<file path="config.mk">
export PLATFORM = asap7
export DESIGN_NAME = io_input_ctrl
export DESIGN_NICKNAME = d
export VERILOG_FILES = /design/src/rtl/io_input_pkg.sv /design/src/rtl/io_debounce.sv /design/src/rtl/io_input_ctrl.sv
export SDC_FILE = /design/constraint.sdc
export NUM_CORES = 1
export LEC_CHECK = 0
export BUFFER_PORTS_ARGS = -buffer_cell BUFx2_ASAP7_75t_R
export CAP_MARGIN = 5
export CORE_UTILIZATION = 45
export CORNER = TC
export DETAILED_ROUTE_END_ITERATION = 10
export PLACE_DENSITY = 0.79
export SYNTH_ARGS = -nofsm -noshare
export SYNTH_HDL_FRONTEND = slang
export SYNTH_SLANG_ARGS = --single-unit
</file>
<file path="constraint.sdc">
# times in ps, capacitances in fF
create_clock -name io_clk -period 335 [get_ports io_clk]
set_input_delay 83.75 -clock io_clk [delete_from_list [all_inputs] [get_ports io_clk]]
set_output_delay 83.75 -clock io_clk [all_outputs]
set_load 2 [all_outputs]
</file>
<file path="src/rtl/io_input_pkg.sv">
// Shared constants and types for the CPU input-port controller:
// read-map word indices and the per-port debounce state encoding.
package io_input_pkg;

  localparam logic [5:0] IO_W_PORT0  = 6'd0;
  localparam logic [5:0] IO_W_PORT1  = 6'd1;
  localparam logic [5:0] IO_W_STATUS = 6'd2;
  localparam logic [5:0] IO_W_ARM    = 6'd3;

  typedef enum logic {
    DB_STABLE = 1'b0,
    DB_CHECK  = 1'b1
  } db_state_e;

endpackage

</file>
<file path="src/rtl/io_debounce.sv">
// One input port: 2-FF synchroniser, tick-driven debounce FSM, committed value.
// Ports: i_clk, i_reset (sync, active-high), i_tick, i_raw -> o_value, o_commit (pulse).
module io_debounce #(
  parameter int WIDTH    = 5,
  parameter int DEBOUNCE = 4
) (
  input  logic             i_clk,
  input  logic             i_reset,
  input  logic             i_tick,
  input  logic [WIDTH-1:0] i_raw,
  output logic [WIDTH-1:0] o_value,
  output logic             o_commit
);
  import io_input_pkg::*;

  localparam int CW = $clog2(DEBOUNCE + 1);
  localparam logic [CW-1:0] CNT_MAX = CW'(DEBOUNCE);
  localparam logic [CW-1:0] CNT_ONE = CW'(1);

  db_state_e        r_state;
  db_state_e        w_state_d;
  logic [WIDTH-1:0] r_sync1;
  logic [WIDTH-1:0] r_sync2;
  logic [WIDTH-1:0] r_cand;
  logic [WIDTH-1:0] r_value;
  logic [CW-1:0]    r_cnt;
  logic [WIDTH-1:0] w_cand_d;
  logic [WIDTH-1:0] w_value_d;
  logic [CW-1:0]    w_cnt_d;
  logic [CW-1:0]    w_cnt_inc;
  logic             w_commit;
  logic [WIDTH-1:0] w_s;

  assign w_s = r_sync2;
  // Saturating so the count can never wrap back below DEBOUNCE.
  assign w_cnt_inc = (r_cnt == CNT_MAX) ? r_cnt : r_cnt + 1'b1;

  always_comb begin
    w_state_d = r_state;
    w_cand_d  = r_cand;
    w_cnt_d   = r_cnt;
    w_value_d = r_value;
    w_commit  = 1'b0;
    if (i_tick) begin
      case (r_state)
        DB_STABLE: begin
          if (w_s != r_value) begin
            w_cand_d = w_s;
            w_cnt_d  = CNT_ONE;
            if (DEBOUNCE == 1) begin
              w_value_d = w_s;
              w_commit  = 1'b1;
            end else begin
              w_state_d = DB_CHECK;
            end
          end
        end
        DB_CHECK: begin
          if (w_s != r_cand) begin
            // Returning to the committed value drops the glitch.
            if (w_s == r_value) begin
              w_state_d = DB_STABLE;
            end else begin
              w_cand_d = w_s;
              w_cnt_d  = CNT_ONE;
            end
          end else begin
            w_cnt_d = w_cnt_inc;
            if (w_cnt_inc == CNT_MAX) begin
              w_value_d = r_cand;
              w_commit  = 1'b1;
              w_state_d = DB_STABLE;
            end
          end
        end
        default: w_state_d = DB_STABLE;
      endcase
    end
  end

  always_ff @(posedge i_clk) begin
    if (i_reset) begin
      r_state <= DB_STABLE;
      r_sync1 <= '0;
      r_sync2 <= '0;
      r_cand  <= '0;
      r_cnt   <= '0;
      r_value <= '0;
    end else begin
      r_state <= w_state_d;
      r_sync1 <= i_raw;
      r_sync2 <= r_sync1;
      r_cand  <= w_cand_d;
      r_cnt   <= w_cnt_d;
      r_value <= w_value_d;
    end
  end

  assign o_value  = r_value;
  assign o_commit = w_commit;

endmodule

</file>
<file path="src/rtl/io_input_ctrl.sv">
// CPU input-port controller: shared sample prescaler, two debounced ports,
// change flags with read-to-clear, irq arm and combinational read mux.
// Ports: io_clk, reset, addr, rd_en, in_port0/1 -> io_read_data, irq.
module io_input_ctrl #(
  parameter int WIDTH    = 5,
  parameter int TICK_DIV = 50000,
  parameter int DEBOUNCE = 4
) (
  input  logic        io_clk,
  input  logic        reset,
  input  logic [31:0] addr,
  input  logic        rd_en,
  input  logic [31:0] in_port0,
  input  logic [31:0] in_port1,
  output logic [31:0] io_read_data,
  output logic        irq
);
  import io_input_pkg::*;

  localparam int PW = (TICK_DIV > 1) ? $clog2(TICK_DIV) : 1;
  localparam logic [PW-1:0] P_LAST = PW'(TICK_DIV - 1);

  logic [PW-1:0]    r_presc;
  logic [1:0]       r_chg;
  logic             r_irq_en;
  logic             w_tick;
  logic [5:0]       w_word;
  logic             w_clr;
  logic             w_arm;
  logic [WIDTH-1:0] w_val0;
  logic [WIDTH-1:0] w_val1;
  logic             w_commit0;
  logic             w_commit1;
  logic             w_unused;

  assign w_unused = &{1'b0, addr[31:8], addr[1:0],
                      in_port0[31:WIDTH], in_port1[31:WIDTH]};

  assign w_tick = (r_presc == P_LAST);
  assign w_word = addr[7:2];
  assign w_clr  = rd_en && (w_word == IO_W_STATUS);
  assign w_arm  = rd_en && (w_word == IO_W_ARM);

  always_ff @(posedge io_clk) begin
    if (reset) begin
      r_presc <= '0;
    end else if (w_tick) begin
      r_presc <= '0;
    end else begin
      r_presc <= r_presc + 1'b1;
    end
  end

  io_debounce #(.WIDTH(WIDTH), .DEBOUNCE(DEBOUNCE)) u_db0 (
    .i_clk    (io_clk),
    .i_reset  (reset),
    .i_tick   (w_tick),
    .i_raw    (in_port0[WIDTH-1:0]),
    .o_value  (w_val0),
    .o_commit (w_commit0)
  );

  io_debounce #(.WIDTH(WIDTH), .DEBOUNCE(DEBOUNCE)) u_db1 (
    .i_clk    (io_clk),
    .i_reset  (reset),
    .i_tick   (w_tick),
    .i_raw    (in_port1[WIDTH-1:0]),
    .o_value  (w_val1),
    .o_commit (w_commit1)
  );

  // A commit landing on the clearing edge keeps its flag.
  always_ff @(posedge io_clk) begin
    if (reset) begin
      r_chg    <= '0;
      r_irq_en <= 1'b0;
    end else begin
      r_chg    <= (r_chg & ~{2{w_clr}}) | {w_commit1, w_commit0};
      r_irq_en <= r_irq_en | w_arm;
    end
  end

  always_comb begin
    io_read_data = '0;
    unique case (1'b1)
      (w_word == IO_W_PORT0):  io_read_data[WIDTH-1:0] = w_val0;
      (w_word == IO_W_PORT1):  io_read_data[WIDTH-1:0] = w_val1;
      (w_word == IO_W_STATUS): io_read_data[2:0] = {r_irq_en, r_chg};
      default:                 io_read_data = '0;
    endcase
  end

  assign irq = r_irq_en & (|r_chg);

endmodule

</file>
==> flow_summary.yaml, run 1 <==
run_status:
  status: "completed"
final_layout:
  drive_gt1_frac: 0.298
  fin_nets: 473
  area_growth_pct: 10.5
  fin_cells: 453
  n_antenna_cell: 0
critical_path:
  critical_path_arrival_ps: 237
  reg2reg_from: "r_presc[2]"
  worst-path-max-fanout: 3
  r2r_cells: 5
  critPathKind: "reg2out"
  end_kind: "output pin"
  cp-start-kind: "register"
  required_ps: 251
  rrSetupSlack_ps: 22
  rr_endpoint: "r_presc[15]"
grt:
  grt_use_m4: 0.0242
  global_route.peak_usage_layer: "M2"
  grt_max_degree: 24
  use_m2: 0.129
  grt_pass1_wl_mm: 1.20
  track_usage: 0.0607
  grt_pass1_vias: 2797
  gr-total-overflow: 0
  grt_util_m3: 0.118
logic_synthesis:
  synth_top_cell_by_area: "DFFHQNx1"
  synth_top_area_frac: 0.412
  ys_types: 29
  ys_ff_latch: 67
  syn_area_per_cell_um2: 0.137
  yosysWarnings: 1
  synth_area_leaders: "DFFHQNx1, AOI211x1, BUFx2"
  syn_inst: 345
  ys_seq_area_frac: 0.412
  synth_area_um2: 47.4
flow_run:
  cap_violations: 0
power_and_ir_drop:
  p_leak_uw: 0.0441
  power.density_nw_per_um2: 8720
  ir_drop_mv: 2.57
worst_hold_path:
  whs_path_depth: 2
  hp-class: "in2reg"
  worstHoldEndpoint: "u_db0.r_sync1[1]"
  worstHoldStart: "in_port0[1]"
clock_network:
  ctsRootBufferMaster: "BUFx2"
  clock_latency_ps: 66
  clkTransAtPathRegs_ps: 40
  cts_num_sinks: 67
  cts-resized-gates: 0
  cts_buffers: 9
  h-tree-depth: 3
  cts_buffer_depth: 2
  tritoncts: "built"
route:
  first_pass_iters: 3
  drtIter0Drc: 92
  drtAntennaViolNets: 0
  drc_errors: 0
  wl_per_cell_um: 1.59
  num_vias: 2852
  wirelength_um: 722
  m2Wirelength_um: 278
  wl_m4_um: 46
  via_per_inst: 6.30
  dr_wl_m3_um: 350
place:
  hpwl_um: 530
  place_congestion: 0.542
  dp.cells: 433
  port_buffers: 24
sta:
  worst_slew_pin_slew_ps: 99.0
  fin_setup_tns_ps: 0
  period_share: 0.958
  max_freq_ghz: 3.12
  hold_violations: 0
  fin_crit_ps: 321
  slew_headroom: 0.691
  maxSlewViolCount: 0
  fin_worst_skew_ps: 7.66
  setup_viol: 0
  rsz0062_at_grt: "no"
floorplanning:
  fp.dieH_um: 12.3
  num_io_pins: 132
  num_rows: 37
  core_area_um2: 102
  dieArea_um2: 150
  initial_core_util: 0.465
  die_width_um: 12.3
## synth_stat cells, drive strengths merged
master and n:
BUF 44, AND4 14, AND3 35, OAI21 4, AOI21 3, OA211 7
OR4 5, TIELO 1, AO21 15, INV 19, NAND2 17, DFFHQN 67
NOR2 24, NAND3 2, AOI211 23, OA21 4, XOR2 17, AO221 1
XNOR2 4, OR2 8, NOR3 1, OR3 4, OA22 3, OR5 4
OA31 1, AND2 18
## cells in the final DEF, fill, tap and decap left out
cell,instances
BUFx24,1
DFFHQNx1,67
INVx1,19
NOR2x1,24
XNOR2x1,1
AO21x1,15
AOI211x1,23
AND4x1,14
AND3x1,35
NAND3x1,2
OR4x1,5
XNOR2x2,3
AOI21x1,3
INVx5,3
OR5x1,4
BUFx10,2
OA211x2,7
AND2x2,17
CKINVDCx5p33,1
TIELOx1,27
OR3x1,4
AND2x4,1
OAI21x1,4
BUFx2,33
OA22x2,3
NAND2x1,17
XOR2x2,17
OR2x2,8
BUFx3,12
OA21x2,4
OA31x2,1
NOR3x1,1
AO221x1,1
## power breakdown
group          total (µW)  leakage (µW)  internal (µW)  switching [µW]
registers             241        0.0148            238            3.03
clock network         183       0.00247           89.2            93.5
logic                33.5        0.0268           14.9            18.6
total                 457        0.0441            342             115
## cell type report
cell class	count	area (µm²)
Fill cell	494	49.5
Multi-Input combinational cell	214	23.8
Sequential cell	67	19.5
Timing Repair Buffer	36	2.80
Tap cell	74	2.16
Clock buffer	12	1.50
Tie cell	27	1.18
Inverter	19	0.831
Clock inverter	4	0.627
## critical path: stages (launching register included)
cell and delay (ps):
DFFHQNx1 65, AND2x2 27, AO21x1 22, OA22x2 27
NOR2x1 10, BUFx2 21
## worst max-delay path by stage
stage | depth (start not counted) | slack (ps) | from | to
after global placement | 5 | 28 | r_presc[2] | r_presc[15]
after CTS | 5 | 9 | u_db1.o_value[2] | io_read_data[2]
after floorplan | 6 | 37 | r_presc[0] | r_presc[15]
after detailed placement | 5 | 26 | r_presc[2] | r_presc[15]
after global routing | 5 | 0.9 | u_db1.o_value[2] | io_read_data[2]
final | 5 | 14 | u_db1.o_value[2] | io_read_data[2]
## sequential cells by signal, indices dropped and copies added, names as in the netlist, 2 cells and up
name and cells:
u_db1.o_value 5, r_presc 16, u_db0.r_cand 5, r_chg 2
u_db1.r_cand 5, u_db0.r_sync1 5, u_db1.r_sync1 5, u_db0.o_value 5
u_db0.r_sync2 5, u_db1.r_sync2 5, u_db1.r_cnt 3, u_db0.r_cnt 3
## kinds of logic after synthesis
family / count (synthesis) / share of synthesized area
and+or+nand+nor: 132 / 0.258
other: 1 / 0.000922
xor gates and xnor gates: 21 / 0.0713
AOI/OAI and AO/OA: 61 / 0.172
DFF: 67 / 0.412
buffers and inverters: 63 / 0.0858
## through the flow
stage / setup WS (ps) / hold WS, ps / instance area [µm²] / utilization / total power, µW
4_1_cts: 8.51 / 26.9 / 52.1 / 0.511 / 459
2_1_floorplan: 37.3 / 45.1 / 48.6 / - / 283
3_5_place_dp: 25.8 / 48.6 / 49.9 / 0.490 / 285
6_report: 14.1 / 28.4 / 52.4 / 0.514 / 457
3_3_place_gp: 28.0 / 49.0 / 49.9 / 0.490 / 285
5_1_grt: 0.942 / 21.9 / 52.4 / 0.514 / 469
## per-layer routing
layer / vias to the layer above / part of all wire
M1: 1192 / -
M2: 1482 / 0.39
M3: 120 / 0.48
M4: 58 / 0.064
M5: 0 / 0.064
M6: 0 / 0
M7: - / 0
## what timing repair did
| action | 4_1_cts | 5_1_grt |
|---|---|---|
| hold buffers | 0 | 0 |
| setup endpoints to repair | 0 | 2 |
| setup buffers | 0 | 4 |
(Power assumes the default switching activity.)
==> inputs of run 2 (changes only) <==
Settings changed: RECOVER_POWER from default to 50.
==> run 2 against run 1 <==
- sequential power about the same
- largest power group unchanged
- routed wire length up 0.14%
- register-to-register slack about the same
- critical path type unchanged
- combinational power down 1%
- via count about the same
==> flow_summary.yaml, run 2 (synthesis results as in run 1) <==
final_layout:
  top_register: "r_presc"
  multiInputGateArea_um2: 23.8
  drive_gt1_frac: 0.298
  layout_common_cells: "DFFHQNx1, BUFx2, AND3x1"
  fin_cells: 453
  final_common_cell: "DFFHQNx1"
  n_antenna_cell: 0
  final_cell_area_um2: 52.3
  regArea_um2: 19.5
  fin_nets: 473
  num-fill-cells: 495
  area_growth_pct: 10.4
  largest_reg_flops: 16
power_and_ir_drop:
  p_leak_uw: 0.0439
  power.density_nw_per_um2: 8730
  ir_drop_mv: 2.58
clock_network:
  cts_buffers: 9
  tritoncts: "built"
  clock_latency_ps: 66
  ctsRootBufferMaster: "BUFx2"
  h-tree-depth: 3
  cts_buffer_depth: 2
  cts_hold_buf: 0
  cts_num_sinks: 67
  cts-resized-gates: 0
  clkTransAtPathRegs_ps: 40
floorplanning:
  fp.dieH_um: 12.3
  num_rows: 37
  die_width_um: 12.3
  num_io_pins: 132
  core_area_um2: 102
  initial_core_util: 0.465
  dieArea_um2: 150
grt:
  grt_pass1_wl_mm: 1.20
  track_usage: 0.0607
  gr-total-overflow: 0
  grt_pass1_vias: 2797
  grt_max_degree: 24
critical_path:
  slowest_delay_ps: 65
  cp-start-kind: "register"
  worst-path-max-fanout: 3
  critPathKind: "reg2out"
  required_ps: 251
  crit_buf_inv: 1
  crit_family: "flip-flops"
  reg2reg_from: "r_presc[2]"
  rrSetupSlack_ps: 22
  path_cells: "AND2x2 > AO21x1 > OA22x2 > NOR2x1 > BUFx2"
  r2r_cells: 5
  cpMaxStageDelayCell: "DFFHQNx1"
  end_kind: "output pin"
  rr_endpoint: "r_presc[15]"
  critical_path_arrival_ps: 237
route:
  wirelength_um: 723
  drtIter0Drc: 99
  first_pass_iters: 3
  num_vias: 2851
  wl_m4_um: 47
  drtAntennaViolNets: 0
  wl_per_cell_um: 1.60
  m2Wirelength_um: 279
  dr_wl_m3_um: 350
  via_per_inst: 6.29
  drc_errors: 0
place:
  place_congestion: 0.542
  dp_slack_ps: 25.8
  post_dp_cell_area_um2: 49.9
  hpwl_um: 530
  dp.cells: 433
  port_buffers: 24
worst_hold_path:
  whs_path_depth: 2
  worstHoldEndpoint: "u_db0.r_sync1[1]"
  hp-class: "in2reg"
  worstHoldStart: "in_port0[1]"
sta:
  fin_setup_tns_ps: 0
  fin_crit_ps: 321
  whs_ps: 28.4
  worst_slew_pin_slew_ps: 134
  maxSlewViolCount: 0
  worst_slack_ps: 13.8
  hold_violations: 0
  period_share: 0.959
  fin_worst_skew_ps: 7.61
  slew_headroom: 0.582
  rsz0062_at_grt: "no"
  max_freq_ghz: 3.11
  setup_viol: 0
run_status:
  status: "completed"
flow_run:
  cap_violations: 0
run 2: layout make-up:
class,count,share of cell area
clock inverters,4,0.0120
inverters,19,0.0159
flip-flops and latches,67,0.373
clock buffers,12,0.0287
tie cells,27,0.0226
repair buffers,36,0.0521
well taps,74,0.0412
multi-input cells,214,0.454
run 2: how the worst max path moves through the flow:
stage                     cells after the start             start               to
after CTS                                     5  u_db1.o_value[2]  io_read_data[2]
after global placement                        5        r_presc[2]      r_presc[15]
after detailed placement                      5        r_presc[2]      r_presc[15]
after floorplan                               6        r_presc[0]      r_presc[15]
final                                         5  u_db1.o_value[2]  io_read_data[2]
after global routing                          5  u_db1.o_value[2]  io_read_data[2]
run 2: layer usage:
metal	global-route usage	share of wire
M7	0	0
M6	0	0
M5	0.0267	0.064
M4	0.0242	0.065
M3	0.118	0.48
M2	0.129	0.39
run 2: per-stage QoR:
| stage | utilization | total power, µW |
|---|---|---|
| 2_1_floorplan | - | 283 |
| 6_report | 0.513 | 457 |
| 4_1_cts | 0.511 | 459 |
| 3_3_place_gp | 0.490 | 285 |
| 3_5_place_dp | 0.490 | 285 |
| 5_1_grt | 0.513 | 469 |
run 2: report_power, final:
part	internal (µW)	switching, µW	total, µW	leakage [µW]
clock	89.2	93.4	183	0.00247
combinational	14.6	18.6	33.1	0.0266
sequential	238	3.02	241	0.0148
total	342	115	457	0.0439
run 2: repair_timing:
| action | 4_1_cts | 5_1_grt |
|---|---|---|
| setup buffers | 0 | 4 |
| endpoints found under the setup margin | 0 | 2 |
| hold endpoints to repair | 0 | 0 |
